==> src/rtl/instr_fetch_stage_pkg.sv <==
// Shared CPU definitions: opcodes, default widths, bubble encoding and the fetch FSM states.
package instr_fetch_stage_pkg;

    localparam int PC_W_DEF    = 16;
    localparam int INSTR_W_DEF = 16;

    localparam logic [3:0] OP_B    = 4'hC;
    localparam logic [3:0] OP_CALL = 4'hD;
    localparam logic [3:0] OP_RET  = 4'hE;
    localparam logic [3:0] OP_HLT  = 4'hF;

    localparam logic [15:0] NOP_INSTR = 16'h0000;

    typedef enum logic {
        FS_RUN    = 1'b0,
        FS_HALTED = 1'b1
    } fetch_state_e;

    function automatic logic is_hlt(input logic [3:0] opcode);
        return (opcode == OP_HLT);
    endfunction

endpackage

==> src/rtl/instr_fetch_stage_if_id_reg.sv <==
// IF/ID pipeline register: synchronous clear beats hold, hold beats load.
module if_id_reg #(
    parameter int W = 33
) (
    input  logic         clk,
    input  logic         rst,
    input  logic         hold_i,
    input  logic         clear_i,
    input  logic [W-1:0] d_i,
    output logic [W-1:0] q_o
);

    logic [W-1:0] data_q;

    // Pipeline register storage with reset, flush and stall hold
    always_ff @(posedge clk) begin
        if (rst) begin
            data_q <= '0;
        end else if (clear_i) begin
            data_q <= '0;
        end else if (hold_i) begin
            data_q <= data_q;
        end else begin
            data_q <= d_i;
        end
    end

    assign q_o = data_q;

endmodule

==> src/rtl/instr_fetch_stage.sv <==
// Fetch stage: PC, fetch FSM (RUN/HALTED), fetch counter and the IF/ID register feeding the decoder.
module instr_fetch_stage
    import instr_fetch_stage_pkg::*;
#(
    parameter int               PC_W     = PC_W_DEF,
    parameter int               INSTR_W  = INSTR_W_DEF,
    parameter logic [PC_W-1:0]  RESET_PC = 16'h0000
) (
    input  logic               clk,
    input  logic               rst,
    output logic [PC_W-1:0]    imem_addr,
    input  logic [INSTR_W-1:0] imem_rdata,
    input  logic               stall,
    input  logic               redirect,
    input  logic [PC_W-1:0]    redirect_pc,
    output logic [INSTR_W-1:0] if_id_instr,
    output logic [PC_W-1:0]    if_id_pc_plus1,
    output logic               if_id_valid,
    output logic               fetch_halted,
    output logic [15:0]        fetch_count
);

    localparam int IFID_W = INSTR_W + PC_W + 1;

    fetch_state_e        state_q;
    logic [PC_W-1:0]     pc_q;
    logic [15:0]         count_q;
    logic [PC_W-1:0]     pc_plus1_s;
    logic                ifid_clear_s;
    logic [IFID_W-1:0]   ifid_d;
    logic [IFID_W-1:0]   ifid_q;

    assign pc_plus1_s = pc_q + {{(PC_W-1){1'b0}}, 1'b1};

    // Redirect squashes IF/ID; a halted front end feeds bubbles unless stalled
    assign ifid_clear_s = redirect | ((state_q == FS_HALTED) & ~stall);
    assign ifid_d       = {imem_rdata, pc_plus1_s, 1'b1};

    // PC, fetch FSM and valid-instruction counter
    always_ff @(posedge clk) begin
        if (rst) begin
            pc_q    <= RESET_PC;
            state_q <= FS_RUN;
            count_q <= 16'h0000;
        end else if (redirect) begin
            pc_q    <= redirect_pc;
            state_q <= FS_RUN;
        end else if (stall) begin
            pc_q    <= pc_q;
            state_q <= state_q;
        end else begin
            case (state_q)
                FS_RUN: begin
                    pc_q    <= pc_plus1_s;
                    count_q <= count_q + 16'h0001;
                    if (is_hlt(imem_rdata[INSTR_W-1 -: 4])) begin
                        state_q <= FS_HALTED;
                    end else begin
                        state_q <= FS_RUN;
                    end
                end
                FS_HALTED: begin
                    pc_q    <= pc_q;
                    state_q <= FS_HALTED;
                end
                default: begin
                    state_q <= FS_RUN;
                end
            endcase
        end
    end

    if_id_reg #(
        .W (IFID_W)
    ) u_if_id_reg (
        .clk     (clk),
        .rst     (rst),
        .hold_i  (stall),
        .clear_i (ifid_clear_s),
        .d_i     (ifid_d),
        .q_o     (ifid_q)
    );

    assign imem_addr      = pc_q;
    assign if_id_instr    = ifid_q[IFID_W-1 -: INSTR_W];
    assign if_id_pc_plus1 = ifid_q[PC_W:1];
    assign if_id_valid    = ifid_q[0];
    assign fetch_halted   = (state_q == FS_HALTED);
    assign fetch_count    = count_q;

endmodule

==> config.mk <==
export PLATFORM = ihp-sg13g2
export DESIGN_NAME = instr_fetch_stage
export DESIGN_NICKNAME = d
export VERILOG_FILES = /design/src/rtl/instr_fetch_stage_pkg.sv /design/src/rtl/instr_fetch_stage_if_id_reg.sv /design/src/rtl/instr_fetch_stage.sv
export SDC_FILE = /design/constraint.sdc
export NUM_CORES = 1
export LEC_CHECK = 0
export ABC_CLOCK_PERIOD_IN_PS = 1500
export BUFFER_PORTS_ARGS = -buffer_cell sg13g2_buf_2
export CAP_MARGIN = 20
export CORE_AREA = 18 18 153 156
export CTS_CLUSTER_SIZE = 5
export DETAILED_ROUTE_END_ITERATION = 8
export DIE_AREA = 0 0 171 174
export PLACE_DENSITY = 0.65
export SLEW_MARGIN = 20
export SYNTH_ARGS = -nofsm -noshare
export SYNTH_HDL_FRONTEND = slang
export SYNTH_SLANG_ARGS = --single-unit
export TNS_END_PERCENT = 5
==> constraint.sdc <==
create_clock -name clk -period 1.5 [get_ports clk]
set_clock_uncertainty 0.05 [all_clocks]
set_input_delay 0.075 -clock clk [delete_from_list [all_inputs] [get_ports clk]]
set_output_delay 0.075 -clock clk [all_outputs]
set_load 0.01 [all_outputs]
==> ihp-sg13g2_excerpts/config.mk <==
# From ihp-sg13g2/config.mk (excerpt)
# The design's config.mk overrides what is set with ?=.
export DONT_USE_CELLS += \
sg13g2_lgcp_1 \
sg13g2_sighold \
sg13g2_slgcp_1 \
sg13g2_dfrbp_2
export CORE_MARGIN ?= 17.5
export PLACE_DENSITY ?= 0.65
export MIN_ROUTING_LAYER    ?= Metal2
export MAX_ROUTING_LAYER    ?= Metal5
==> ihp-sg13g2_excerpts/tech.lef <==
# From ihp-sg13g2/lef/sg13g2_tech.lef (excerpt)
LAYER Metal1
  TYPE ROUTING ;
  DIRECTION HORIZONTAL ;
  PITCH 0.42 ;
  WIDTH 0.16 ;
END Metal1
LAYER Metal2
  TYPE ROUTING ;
  DIRECTION VERTICAL ;
  PITCH 0.48 ;
  WIDTH 0.20 ;
END Metal2
LAYER Metal3
  TYPE ROUTING ;
  DIRECTION HORIZONTAL ;
  PITCH 0.42 ;
  WIDTH 0.20 ;
END Metal3
LAYER Metal4
  TYPE ROUTING ;
  DIRECTION VERTICAL ;
  PITCH 0.48 ;
  WIDTH 0.20 ;
END Metal4
LAYER Metal5
  TYPE ROUTING ;
  DIRECTION HORIZONTAL ;
  PITCH 0.42 ;
  WIDTH 0.20 ;
END Metal5
# From ihp-sg13g2/lef/sg13g2_stdcell.lef (excerpt)
SITE CoreSite
  CLASS CORE ;
  SIZE 0.48 BY 3.78 ;
END CoreSite
==> ihp-sg13g2_excerpts/setRC.tcl <==
# From ihp-sg13g2/setRC.tcl (excerpt)
# Resistance in kohm and capacitance in pF, per um of wire. Final timing uses extracted values instead.
set_layer_rc -layer Metal2 -resistance 2.53519E-03 -capacitance 1.69121E-04
set_layer_rc -layer Metal3 -resistance 1.54329E-03 -capacitance 1.82832E-04
set_layer_rc -layer Metal4 -resistance 6.31424E-04 -capacitance 1.66454E-04
set_layer_rc -layer Metal5 -resistance 6.84051E-04 -capacitance 8.57431E-05
set_wire_rc -signal -resistance 2.07259E-03 -capacitance 1.73072E-04
set_wire_rc -clock -resistance 2.48603E-03 -capacitance 1.44812E-04
==> ihp-sg13g2_excerpts/cells.lib <==
/* Excerpt of the cell library that the flow read, with its values unchanged. Cells: for some kinds
   of gate, the type with the most total area after synthesis (run 1). It also covers part of the
   worst setup path after layout (run 1). Some of that path's arcs have their delay table, with only
   the index points near the path's slews and loads. Everything else is left out. */
/* ihp-sg13g2/lib/sg13g2_stdcell_typ_1p20V_25C.lib */
library (sg13g2_stdcell_typ_1p20V_25C) {
  delay_model : table_lookup;
  capacitive_load_unit (1,pf);
  leakage_power_unit : "1pW";
  time_unit : "1ns";
  voltage_unit : "1V";
  nom_temperature : 25;
  nom_voltage : 1.2;
  operating_conditions (sg13g2_stdcell_typ_1p20V_25C) {
    process : 1;
    temperature : 25;
    voltage : 1.2;
  }
  lu_table_template (TIMING_DELAY_7x7ds1) {
    variable_1 : input_net_transition;
    variable_2 : total_output_net_capacitance;
  }
  cell (sg13g2_a21oi_1) {
    area : 9.072;
    cell_leakage_power : 114.477;
    pin (Y) {
      direction : "output";
      function : "!((A1*A2)+B1)";
      max_capacitance : 0.3;
    }
    pin (A1) {
      direction : "input";
      capacitance : 0.00301392;
    }
    pin (A2) {
      direction : "input";
      capacitance : 0.00304949;
    }
    pin (B1) {
      direction : "input";
      capacitance : 0.00287829;
    }
  }
  cell (sg13g2_and3_1) {
    area : 12.7008;
    pin (X) {
      direction : "output";
      function : "(A*B*C)";
      max_capacitance : 0.3;
      timing () {
        related_pin : "B";
        timing_sense : positive_unate;
        timing_type : combinational;
        cell_fall (TIMING_DELAY_7x7ds1) {
          index_1 ("0.0966, 0.174");
          index_2 ("0.001, 0.0234");
          values ( \
            "0.102498, 0.161188", \
            "0.126763, 0.187159" \
          );
        }
      }
    }
    pin (A) {
      direction : "input";
      capacitance : 0.00253572;
    }
    pin (B) {
      direction : "input";
      capacitance : 0.00251441;
    }
    pin (C) {
      direction : "input";
      capacitance : 0.00252248;
    }
  }
  cell (sg13g2_dfrbpq_1) {
    area : 48.9888;
    cell_leakage_power : 510.516;
    pin (Q) {
      direction : "output";
      function : "IQ";
      max_capacitance : 0.3;
      timing () {
        related_pin : "CLK";
        timing_sense : non_unate;
        timing_type : rising_edge;
        cell_rise (TIMING_DELAY_7x7ds1) {
          index_1 ("0.0186, 0.0966");
          index_2 ("0.039, 0.0648");
          values ( \
            "0.264872, 0.336742", \
            "0.303134, 0.374646" \
          );
        }
      }
    }
    pin (CLK) {
      direction : "input";
      capacitance : 0.00276968;
    }
    pin (D) {
      direction : "input";
      capacitance : 0.00141962;
    }
    pin (RESET_B) {
      direction : "input";
      capacitance : 0.00508666;
    }
    ff (IQ,IQN) {
      clear : "RESET_B'";
      clocked_on : "CLK";
      next_state : "D";
    }
  }
  cell (sg13g2_nand3_1) {
    area : 9.072;
    pin (Y) {
      direction : "output";
      function : "!(A*B*C)";
      max_capacitance : 0.3;
      timing () {
        related_pin : "B";
        timing_sense : negative_unate;
        timing_type : combinational;
        cell_fall (TIMING_DELAY_7x7ds1) {
          index_1 ("0.0186, 0.0966, 0.174, 0.3294");
          index_2 ("0.001, 0.0234, 0.039");
          values ( \
            "0.0533148, 0.188643, 0.281644", \
            "0.0793009, 0.223065, 0.316535", \
            "0.0964369, 0.254611, 0.349713", \
            "0.119542, 0.308527, 0.411013" \
          );
        }
      }
    }
    pin (A) {
      direction : "input";
      capacitance : 0.00287977;
    }
    pin (B) {
      direction : "input";
      capacitance : 0.00300949;
    }
    pin (C) {
      direction : "input";
      capacitance : 0.00297917;
    }
  }
  cell (sg13g2_nand4_1) {
    area : 10.8864;
    pin (Y) {
      direction : "output";
      function : "!(A*B*C*D)";
      max_capacitance : 0.3;
      timing () {
        related_pin : "D";
        timing_sense : negative_unate;
        timing_type : combinational;
        cell_fall (TIMING_DELAY_7x7ds1) {
          index_1 ("0.3294, 0.6408, 1.263");
          index_2 ("0.001, 0.0234");
          values ( \
            "0.15249, 0.354015", \
            "0.187634, 0.422377", \
            "0.228723, 0.531543" \
          );
        }
      }
    }
    pin (A) {
      direction : "input";
      capacitance : 0.00287103;
    }
    pin (B) {
      direction : "input";
      capacitance : 0.00301034;
    }
    pin (C) {
      direction : "input";
      capacitance : 0.00302907;
    }
    pin (D) {
      direction : "input";
      capacitance : 0.00299934;
    }
  }
  cell (sg13g2_nor2_1) {
    area : 7.2576;
    cell_leakage_power : 82.9235;
    pin (Y) {
      direction : "output";
      function : "!(A+B)";
      max_capacitance : 0.3;
    }
    pin (A) {
      direction : "input";
      capacitance : 0.00304068;
    }
    pin (B) {
      direction : "input";
      capacitance : 0.00291906;
    }
  }
  cell (sg13g2_nor4_1) {
    area : 10.8864;
    pin (Y) {
      direction : "output";
      function : "!(A+B+C+D)";
      max_capacitance : 0.3;
      timing () {
        related_pin : "B";
        timing_sense : negative_unate;
        timing_type : combinational;
        cell_rise (TIMING_DELAY_7x7ds1) {
          index_1 ("0.0966, 0.174, 0.3294");
          index_2 ("0.001, 0.0234");
          values ( \
            "0.136035, 0.404107", \
            "0.152795, 0.425111", \
            "0.176436, 0.465207" \
          );
        }
      }
    }
    pin (A) {
      direction : "input";
      capacitance : 0.00298675;
    }
    pin (B) {
      direction : "input";
      capacitance : 0.003003;
    }
    pin (C) {
      direction : "input";
      capacitance : 0.00297233;
    }
    pin (D) {
      direction : "input";
      capacitance : 0.00283259;
    }
  }
}
After elaboration in Yosys (flattened, before gate mapping) --
Cells that the tools add are included.
Word-level totals: output and inout port bits 66, word-level logic and storage cells 23, latch bits 0, ROM bits 0, register bits 66, RAM bits 0, memories 0
Operators by class: bitwise operators 5, shifts and indexed selects 0, $add $sub $neg 2, divide/modulo/power cells 0, multiplexer cells 5, $mul 0, order comparisons 0, reduce and logical (&&, ||, !) cells 4, equality and inequality tests 3
Operators with widths (count):
- 2-to-1 mux 16 bit | 3
- adder 16 x 1 -> 16 bit (second input constant) | 2
- == test 4 bit (second input constant) | 1
- OR reduction 2 bit | 2
- NOT 1 bit | 3
- AND reduction 3 bit | 1
- != test 2 x 1 -> 1 bit (second input constant) | 1
- != test 2 bit (second input constant) | 1
- one-hot mux 1 bit (2 select lines) | 1
- AND reduction 2 bit | 1
- bitwise AND 1 bit | 1
- 2-to-1 mux 1 bit | 1
- OR 1 bit | 1

Logic depth before layout (Yosys ltp) --
Gate-level depths: netlist (run 1).
word-level depth 4, depth in mapped cells 6, depth with buffers taken out 4

By module --
From an unflattened synthesis (run 1), not the netlist that was laid out.
Second synthesis, totals: cells, all modules 400, area total of the unflattened synthesis 6727.8 um2
Modules (own cells, without submodules):
- instr_fetch_stage | instances 1, sequential area each 1616.6 um2, area an instance 3824.8 um2, cells an instance 255
- if_id_reg | instances 1, sequential area each 1616.6 um2, area an instance 2903.0 um2, cells an instance 145

Least setup slack after synthesis (run 1) --
Ideal clock, no wire load.
path kind flip-flop to flip-flop, start point reg state_q (netlist: fetch_halted), end point reg count_q[12] (netlist: fetch_count[12]), data arrival time 0.972 ns, setup time 0.126 ns, slack 0.352 ns, cell stages (with the launch flop) 6, period minus slack after synthesis 1.148 ns, cells stage by stage dfrbpq_1 > nor3_2 > nand4_1 > buf_4 > or3_1 > a21oi_1
On the way: word-level cells in the longest chain between the ends 2
Ends and longest elaborated chain:
- start, declared | line instr_fetch_stage.sv:25 | fetch_state_e state_q;
- start signal, assigned | line instr_fetch_stage.sv:50 | state_q <= state_q;
- NOT 1 bit (no source line)
- AND reduction 3 bit (no source line)
- end signal, assigned | line instr_fetch_stage.sv:55 | count_q <= count_q + 16'h0001;
- end, declared | line instr_fetch_stage.sv:27 | logic [15:0] count_q;
Every way passes these cells. A chain may end at the register's enable or synchronous reset.

Final worst setup path (run 1) --
start point reg pc_q[1] (netlist: imem_addr[1]), end point reg pc_q[12] (netlist: imem_addr[12])
On the way: word-level cells in the longest chain between the ends 4
Ends and longest elaborated chain:
- start, declared | line instr_fetch_stage.sv:26 | logic [PC_W-1:0] pc_q;
- start signal, assigned | line instr_fetch_stage.sv:46 | pc_q <= redirect_pc;
- start signal, assigned | line instr_fetch_stage.sv:49 | pc_q <= pc_q;
- start signal, assigned | line instr_fetch_stage.sv:54 | pc_q <= pc_plus1_s;
- adder 16 x 1 -> 16 bit | line instr_fetch_stage.sv:33 | assign pc_plus1_s = pc_q + {{(PC_W-1){1'b0}}, 1'b1};
- 2-to-1 mux 16 bit | line instr_fetch_stage.sv:52 | case (state_q)
- 2-to-1 mux 16 bit | line instr_fetch_stage.sv:48 | end else if (stall) begin
- 2-to-1 mux 16 bit | line instr_fetch_stage.sv:45 | end else if (redirect) begin
Every way passes these cells. The select of a mux whose other input is x is not followed.

Cells and area after synthesis (run 1), for the excerpt's cell types --
Instances and area:
- dfrbpq_1 | count 66, total area 3233.3 um2
- a21oi_1 | count 56, total area 508.0 um2
- nor2_1 | count 43, total area 312.1 um2
- nand4_1 | count 14, total area 152.4 um2
- nand3_1 | count 16, total area 145.2 um2
- and3_1 | count 6, total area 76.2 um2
- nor4_1 | count 6, total area 65.3 um2
- types not in the excerpt (22) | count 179, total area 1789.0 um2
- all cells | count 386, total area 6281.5 um2

Worst setup path after layout (run 1), arc by arc --
Extracted parasitics: loads include the wires, and delays are computed at the effective capacitance, not at the whole load.
Start of the path: path kind flip-flop to flip-flop, clock arrival at the launching flip-flop 0.3366 ns
Arc by arc:
- dfrbpq_1 | timing arc CLK->Q, transitions rise->rise, input wire delay 0.0000 ns, slew at the input 0.0349 ns, fanout 7, load capacitance 0.0404 pF, cell delay 0.2763 ns
- nand3_1 | timing arc B->Y, transitions rise->fall, input wire delay 0.0006 ns, slew at the input 0.1686 ns, fanout 5, load capacitance 0.0243 pF, cell delay 0.2577 ns
- nor4_1 | timing arc B->Y, transitions fall->rise, input wire delay 0.0003 ns, slew at the input 0.2232 ns, fanout 3, load capacitance 0.0186 pF, cell delay 0.3780 ns
- nand4_1 | timing arc D->Y, transitions rise->fall, input wire delay 0.0002 ns, slew at the input 0.3624 ns, fanout 1, load capacitance 0.0047 pF, cell delay 0.1899 ns
- and3_1 | timing arc B->X, transitions fall->fall, input wire delay 0.0000 ns, slew at the input 0.1095 ns, fanout 1, load capacitance 0.0022 pF, cell delay 0.1098 ns
End of the path: data arrival time 1.5494 ns, required time 1.6797 ns, slack 0.1302 ns

==> results of run 1 <==
-- power by group through the flow --
| stage | Clock, mW | Combinational (mW) | Sequential [mW] |
|---|---|---|---|
| after CTS | 1.41 | 0.345 | 2.49 |
| after detailed placement | 0 | 0.288 | 2.52 |
| after global routing | 1.50 | 0.384 | 2.50 |
| after global placement | 0 | 0.287 | 2.52 |
| after floorplan | 0 | 0.150 | 2.52 |
| final | 1.37 | 0.345 | 2.49 |
-- routing by layer --
layer,GRT usage [%],wire (um),part of all wire [%]
Metal5,0,0,0
Metal3,11.0,6680,45
Metal4,0.119,358,2.4
Metal2,16.8,7710,52
-- stage by stage --
| stage | instance area [sq um] | cells | hold slack [ps] |
|---|---|---|---|
| floorplan | 6750 | 451 | 128 |
| global placement | 7740 | 562 | 207 |
| detailed placement | 7740 | 562 | 207 |
| CTS | 8780 | 628 | 37.2 |
| global route | 8780 | 628 | 46.5 |
| finish | 8780 | 628 | 46.1 |
-- critical path, stage by stage (launching register included) --
cell	delay, ps
dfrbpq_1	280
nand3_1	260
nor4_1	380
nand4_1	190
and3_1	110
-- layout by cell type, fill, tap and decap left out --
master         instances
or2_1                  6
nor2_1                43
or4_1                  2
xor2_1                11
nor4_1                 6
buf_1                 31
or3_1                  6
nor3_2                 1
nand3b_1               1
mux2_1                 4
tiehi                 66
xnor2_1               14
and3_1                 6
nand4_1               14
and2_1                18
nor2b_1                4
nand2b_1               1
o21ai_1               33
a221oi_1               2
buf_4                  1
inv_1                 26
buf_8                 18
nor3_1                10
nand3_1               16
a21oi_1               56
nand2_1               22
a21o_1                 2
dfrbpq_1              66
dlygate4sd3_1         35
and4_1                 4
buf_2                103
-- repair_timing --
item / CTS / global route
endpoints found under the setup margin: 0 / 0
hold endpoints to repair: 33 / 0
hold buffers: 35 / 0
-- cell type report --
cell class / instances / share of cell area, %
Clock buffer: 17 / 4.46
Clock inverter: 14 / 0.868
Inverter: 12 / 0.744
Multi-Input combinational cell: 282 / 31.4
Sequential cell: 66 / 36.8
Tie cell: 66 / 5.46
Timing Repair Buffer: 171 / 20.3
-- state kept, by name, summed over array words and instances (netlist names) --
name             count
u_if_id_reg.q_o     33
fetch_count         16
imem_addr           16
fetch_halted         1
-- path summary, 6_finish.rpt --
path	from	cells after the start	slack, ps	endpoint
setup / recovery	imem_addr[1]	4	130	imem_addr[12]
hold / removal	stall	4	50	u_if_id_reg.q_o[2]
setup reg to reg	imem_addr[1]	4	130	imem_addr[12]
hold reg to reg	u_if_id_reg.q_o[0]	2	240	u_if_id_reg.q_o[0]
-- kinds of logic after synthesis --
| group | share of synthesized area, % |
|---|---|
| AO/OA/AOI/OAI | 13.7 |
| buffers and inverters | 4.56 |
| other | 0.116 |
| flip-flops | 51.5 |
| AND/OR/NAND/NOR | 23.2 |
| multiplexers | 1.16 |
| XOR/XNOR | 5.78 |
==> summary.txt, run 1 <==
Status: complete, but fails checks
Failing checks: fanout limit
# IOs: 102
Register share of total power: 59.2%
Worst min path class: in2reg
Post-layout util: 48.0%
Root buffer cell: buf_4
# diodes: 0
TNS Setup: 0 ps
DR pass1 iterations: 4
Unrepaired setup endpoints after global routing: no
Largest net degree at the start of global routing: 17
Die Span Y: 174 um
P_int: 3.45 mW
Sw frac: 18.0%
Starting Density: 34.3%
First-pass GRT wire length: 22.8 mm
Multi-input gate area: 0.00275 sq mm
GP Congestion: 0.506
Synthesis Warnings: 1
Num CTS Buffers: 17
Largest area contributor in the netlist: dfrbpq_1
Final period util: 91.3%
DR vias/cell: 5.33
ANT nets after route: 0
Sw Pwr: 0.759 mW
Setup bufs post-CTS: 0
Gr ovfl total: 0
GRT Resource Usage Total: 6.83%
Final slew viol count: 0
Mapped cell area: 0.00628 sq mm
Final Setup Violations: 0
Setup slack after layout: 130 ps
WL final: 14.7 mm
DR WL/cell: 23.5 um
Setup CP Type: reg2reg
Post-synth cell types: 29
Max-fanout violation count: 1
Register area: 0.00323 sq mm
Pre-CTS setup slack: 158 ps
Share of cells above drive strength 1: 19.6%
FF+latch count, synth: 66
Core Area: 0.0183 sq mm
PortBufs: 101
Combinational Power Share: 8.2%
Vias in the first global route: 3,456
Max FO, Critical Path: 7
Register area share after synthesis: 51.5%
Fmax: 730 MHz
Top post-synthesis cells by area: dfrbpq_1, a21oi_1, nor2_1, o21ai_1, xnor2_1
FP Rows: 36
Worst Path Arrival: 1550 ps
Total power: 4.21 mW
Critical Path Source Type: flip-flop
Static Leakage: 640 nW
Clk Latency, worst-skew pair: 340 ps
Longest Clk Path Bufs: 2
Drc violations: 0
Die Wd: 171 um
CTS H-tree lvls: 4
Most used flip-flop cell after synthesis: dfrbpq_1
CTS tree: done
Synth-to-Final Area Change: 39.7%
Min Tclk post-route: 1370 ps
Worst IR drop on VDD: 7010 uV
Final hold violation count: 0
Cell count after synthesis: 386
Clk slew on worst S/H paths: 40 ps
Worst slew pin tran: 484 ps
Max Cap Viol: 0
Pwr/cell area: 480 mW/mm^2
Hpwl dp: 11.5 mm
Slew HR: 80.7%
Most frequent cell after synthesis: dfrbpq_1
Worst path required time: 1680 ps
Post-cts resize count: 0
DIE AREA: 0.0298 sq mm
Initial antenna violation count: 0
Fillers: 1,112
Most frequent cells after synthesis: dfrbpq_1, a21oi_1, nor2_1
Avg Cell Area, Syn: 16.3 sq um
Final net count: 652
Via count: 3,345
Yosys top cell area share: 51.5%
Clock power frac: 32.6%
TritonCTS sink count: 66
CP endpoint kind: flip-flop
Tap Cells: 0
Number of DRC markers in iteration 0: 147
No activity file was read; power rests on OpenSTA's default activity.
==> run 2: changes to the inputs <==
--- a/config.mk
+++ b/config.mk
@@ -17,4 +17,3 @@
 export SYNTH_ARGS = -nofsm -noshare
 export SYNTH_HDL_FRONTEND = slang
 export SYNTH_SLANG_ARGS = --single-unit
-export TNS_END_PERCENT = 5
==> constraint.sdc (replaced) <==
create_clock -name clk -period 1.5 [get_ports clk]
set_clock_uncertainty 0.05 [all_clocks]
set_input_delay 0.3 -clock clk [delete_from_list [all_inputs] [get_ports clk]]
set_output_delay 0.3 -clock clk [all_outputs]
set_load 0.01 [all_outputs]
==> summary.txt, run 2 (synthesis results as in run 1) <==
Status: complete, but fails checks
Failing checks: fanout limit
Placed cell areas: 0.00781 sq mm
Starting Density: 34.3%
Setup CP Type: reg2reg
GP Congestion: 0.515
TNS Setup: 0 ps
Synth-to-Final Area Change: 31.9%
Most common cell after layout, fill and taps aside: buf_2
Max-fanout violation count: 1
Hold buffers post-CTS: 0
DR vias/cell: 5.38
# IOs: 102
Total power: 4.15 mW
Fmax: 750 MHz
CTS H-tree lvls: 4
Most frequent cells in the layout: buf_2, dfrbpq_1, tiehi, a21oi_1, buf_1
Max Cap Viol: 0
Final period util: 88.9%
Clk slew on worst S/H paths: 40 ps
Setup bufs post-CTS: 0
Min Tclk post-route: 1330 ps
GRT Resource Usage Total: 6.95%
CP endpoint kind: flip-flop
Critical Path Source Type: flip-flop
ANT nets after route: 0
Hpwl dp: 11.8 mm
Vias in the first global route: 3,468
Clk Latency, worst-skew pair: 340 ps
Slew HR: 85.4%
PortBufs: 101
Worst Path Arrival: 1510 ps
Max FO, Critical Path: 7
Largest net degree at the start of global routing: 17
Pwr/cell area: 502 mW/mm^2
Share of cells above drive strength 1: 20.3%
Max reg flops: 33
Worst min path class: in2reg
DIE AREA: 0.0298 sq mm
Worst path required time: 1680 ps
Worst IR drop on VDD: 5510 uV
Tap Cells: 0
Gr ovfl total: 0
Final slew viol count: 0
Via count: 3,258
Die Wd: 171 um
Core Area: 0.0183 sq mm
# diodes: 0
Unrepaired setup endpoints after global routing: no
Static Leakage: 655 nW
Drc violations: 0
FP Rows: 36
Initial antenna violation count: 0
Final net count: 630
Num CTS Buffers: 17
DR WL/cell: 24.4 um
Post-cts resize count: 0
Worst slew pin tran: 367 ps
Final Setup Violations: 0
Design area: 0.00828 sq mm
CTS tree: done
Longest Clk Path Bufs: 2
Final hold violation count: 0
Die Span Y: 174 um
DR pass1 iterations: 4
WL final: 14.8 mm
TritonCTS sink count: 66
Number of DRC markers in iteration 0: 162
First-pass GRT wire length: 23.2 mm
Root buffer cell: buf_4
## run 2: cell count changes in the layout (fill, tap and decap cells not counted)
| cell | delta |
|---|---|
| buf_1 | +13 |
| buf_4 | +2 |
| buf_8 | -2 |
| dlygate4sd3_1 | -35 |
## run 2: worst paths after layout
| path | to | slack (ps) | from | cells after the start |
|---|---|---|---|---|
| max | imem_addr[12] | 170 | imem_addr[2] | 4 |
| min | imem_addr[6] | 80 | redirect_pc[6] | 3 |
| max reg2reg | imem_addr[12] | 170 | imem_addr[2] | 4 |
| min reg2reg | u_if_id_reg.q_o[3] | 250 | u_if_id_reg.q_o[3] | 2 |
## run 2: layout make-up
type | instances | area (sq um)
fillers | 1165 | 10000
multi-input cells | 282 | 2750
clock inverters | 14 | 76.2
repair buffers | 149 | 1280
flip-flops and latches | 66 | 3230
clock buffers | 17 | 392
tie cells | 66 | 479
inverters | 12 | 65.3
## run 2: worst max-delay path, cell delays in order, from the launching register on
cell      delay (ps)
dfrbpq_1         260
nand3_1          240
nor4_1           380
nand4_1          190
and3_1           110
## run 2: layer usage
layer   vias to the layer above  wire length [um]  GRT usage [%]
Metal2                     1434              7640           17.2
Metal5                        -                 0              0
Metal1                     1757                 -              -
Metal4                        0               599          0.268
Metal3                       67              6540           11.0
## run 2: stage by stage
| step | utilization (%) | worst slack [ps] | hold WS, ps | cells |
|---|---|---|---|---|
| floorplan | - | 217 | 246 | 451 |
| global placement | 42.7 | 178 | 233 | 575 |
| detailed placement | 42.7 | 151 | 244 | 575 |
| CTS | 45.3 | 189 | 57.2 | 606 |
| global route | 45.3 | 1.31 | 53.6 | 606 |
| finish | 45.3 | 167 | 83.4 | 606 |
## run 2: power breakdown
group / switching, mW / total [mW] / internal [mW]
combinational: 0.175 / 0.297 / 0.121
sequential: 0.0396 / 2.49 / 2.45
clock: 0.534 / 1.37 / 0.831
==> run 3: changes to the inputs <==
--- a/config.mk
+++ b/config.mk
@@ -12,7 +12,7 @@
 export CTS_CLUSTER_SIZE = 5
 export DETAILED_ROUTE_END_ITERATION = 8
 export DIE_AREA = 0 0 171 174
-export PLACE_DENSITY = 0.65
+export PLACE_DENSITY_LB_ADDON = 0.08
 export SLEW_MARGIN = 20
 export SYNTH_ARGS = -nofsm -noshare
 export SYNTH_HDL_FRONTEND = slang
==> summary.txt, run 3 (synthesis results as in run 1) <==
Status: complete, but fails checks
Failing checks: fanout limit
Max reg flops: 33
Drc violations: 0
Setup bufs post-CTS: 0
Initial antenna violation count: 0
Most common cell after layout, fill and taps aside: buf_2
Via count: 3,227
DR vias/cell: 5.33
Starting Density: 34.3%
CP max-delay cell: dfrbpq_1
PortBufs: 101
FP Rows: 36
Worst IR drop on VDD: 5890 uV
Synth-to-Final Area Change: 31.9%
Die Span Y: 174 um
Longest Clk Path Bufs: 2
Design area: 0.00829 sq mm
Final net count: 630
Final slew viol count: 0
Hpwl dp: 11.4 mm
Worst r2r path cells: 6
TNS Setup: 0 ps
# diodes: 0
Routed length on Metal2: 7.09 mm
Num CTS Buffers: 17
Fmax: 792 MHz
ANT nets after route: 0
Setup CP Type: reg2reg
Clk Latency, worst-skew pair: 340 ps
Min Tclk post-route: 1260 ps
Placed cell areas: 0.00782 sq mm
TritonCTS sink count: 66
Share of cells above drive strength 1: 20.3%
Slew HR: 85.2%
Hold path cells: 3
DR WL Metal4: 323 um
CP endpoint kind: flip-flop
CTS tree: done
Largest net degree at the start of global routing: 17
CP most frequent cell: buf_1
Critical Path, Cell by Cell: and4_1 > nand4_1 > buf_1 > buf_1 > or3_1 > a21oi_1
CTS H-tree lvls: 4
Final Setup Violations: 0
Pwr/cell area: 501 mW/mm^2
# IOs: 102
First-pass GRT wire length: 21.8 mm
Core Area: 0.0183 sq mm
DIE AREA: 0.0298 sq mm
Root buffer cell: buf_4
Total power: 4.15 mW
Worst path required time: 1660 ps
DR pass1 iterations: 4
GP Congestion: 0.504
Most frequent cells in the layout: buf_2, dfrbpq_1, tiehi, a21oi_1, buf_1
Clk slew on worst S/H paths: 30 ps
Hold buffers post-CTS: 0
Max FO, Critical Path: 7
Post-cts resize count: 0
Max-fanout violation count: 1
Worst Path Arrival: 1430 ps
Die Wd: 171 um
GRT Resource Usage Total: 6.62%
Gr ovfl total: 0
Tap Cells: 0
Max Cap Viol: 0
Static Leakage: 652 nW
DR WL/cell: 23.5 um
WL final: 14.2 mm
Largest stage delay, worst path: 220 ps
DR WL Metal3: 6.81 mm
Number of DRC markers in iteration 0: 121
Worst min path class: in2reg
Vias in the first global route: 3,388
Worst slew pin tran: 370 ps
Critical Path Source Type: flip-flop
Final period util: 84.2%
Unrepaired setup endpoints after global routing: no
Final hold violation count: 0
-- run 3: changes by cell type in the layout (fill, tap and decap cells not counted) --
cell / before / now
buf_8: 16 / 17
buf_2: 103 / 104
buf_4: 3 / 1
-- run 3: critical path, delay by kind of cell, from the launching register on --
| family | cells | cell delay, ps |
|---|---|---|
| and+or+nand+nor | 3 | 500 |
| DFF | 1 | 220 |
| buffers and inverters | 2 | 290 |
| AOI/OAI and AO/OA | 1 | 70 |
-- run 3: per-stage QoR --
step / instances / utilization [%] / hold slack, ps / worst slack, ps
6_report: 606 / 45.3 / 87.8 / 237
3_5_place_dp: 575 / 42.7 / 242 / 121
5_1_grt: 606 / 45.3 / 51.7 / 111
2_1_floorplan: 451 / - / 246 / 217
3_3_place_gp: 575 / 42.7 / 237 / 162
4_1_cts: 606 / 45.3 / 71.3 / 221
-- run 3: layout make-up --
class,instances,area (sq um)
Timing Repair Buffer,149,1290
Inverter,12,65.3
Sequential cell,66,3230
Clock buffer,17,392
Multi-Input combinational cell,282,2750
Tie cell,66,479
Fill cell,1184,10000
Clock inverter,14,76.2
-- run 3: routing by layer --
metal	part of all wire, %	GRT usage [%]
Metal3	48	11.3
Metal4	2.3	0.104
Metal5	0.18	0
Metal2	50	15.4
-- run 3: final timing paths --
kind,startpoint,slack [ps],end
hold reg to reg,u_if_id_reg.q_o[4],250,u_if_id_reg.q_o[4]
setup / recovery,fetch_count[3],240,fetch_count[10]
hold / removal,redirect_pc[2],90,imem_addr[2]
setup reg to reg,fetch_count[3],240,fetch_count[10]
-- run 3: power breakdown --
group / total [mW] / switching (mW) / internal [mW]
sequential: 2.49 / 0.0407 / 2.45
combinational: 0.290 / 0.168 / 0.121
clock: 1.37 / 0.540 / 0.832
total: 4.15 / 0.749 / 3.40
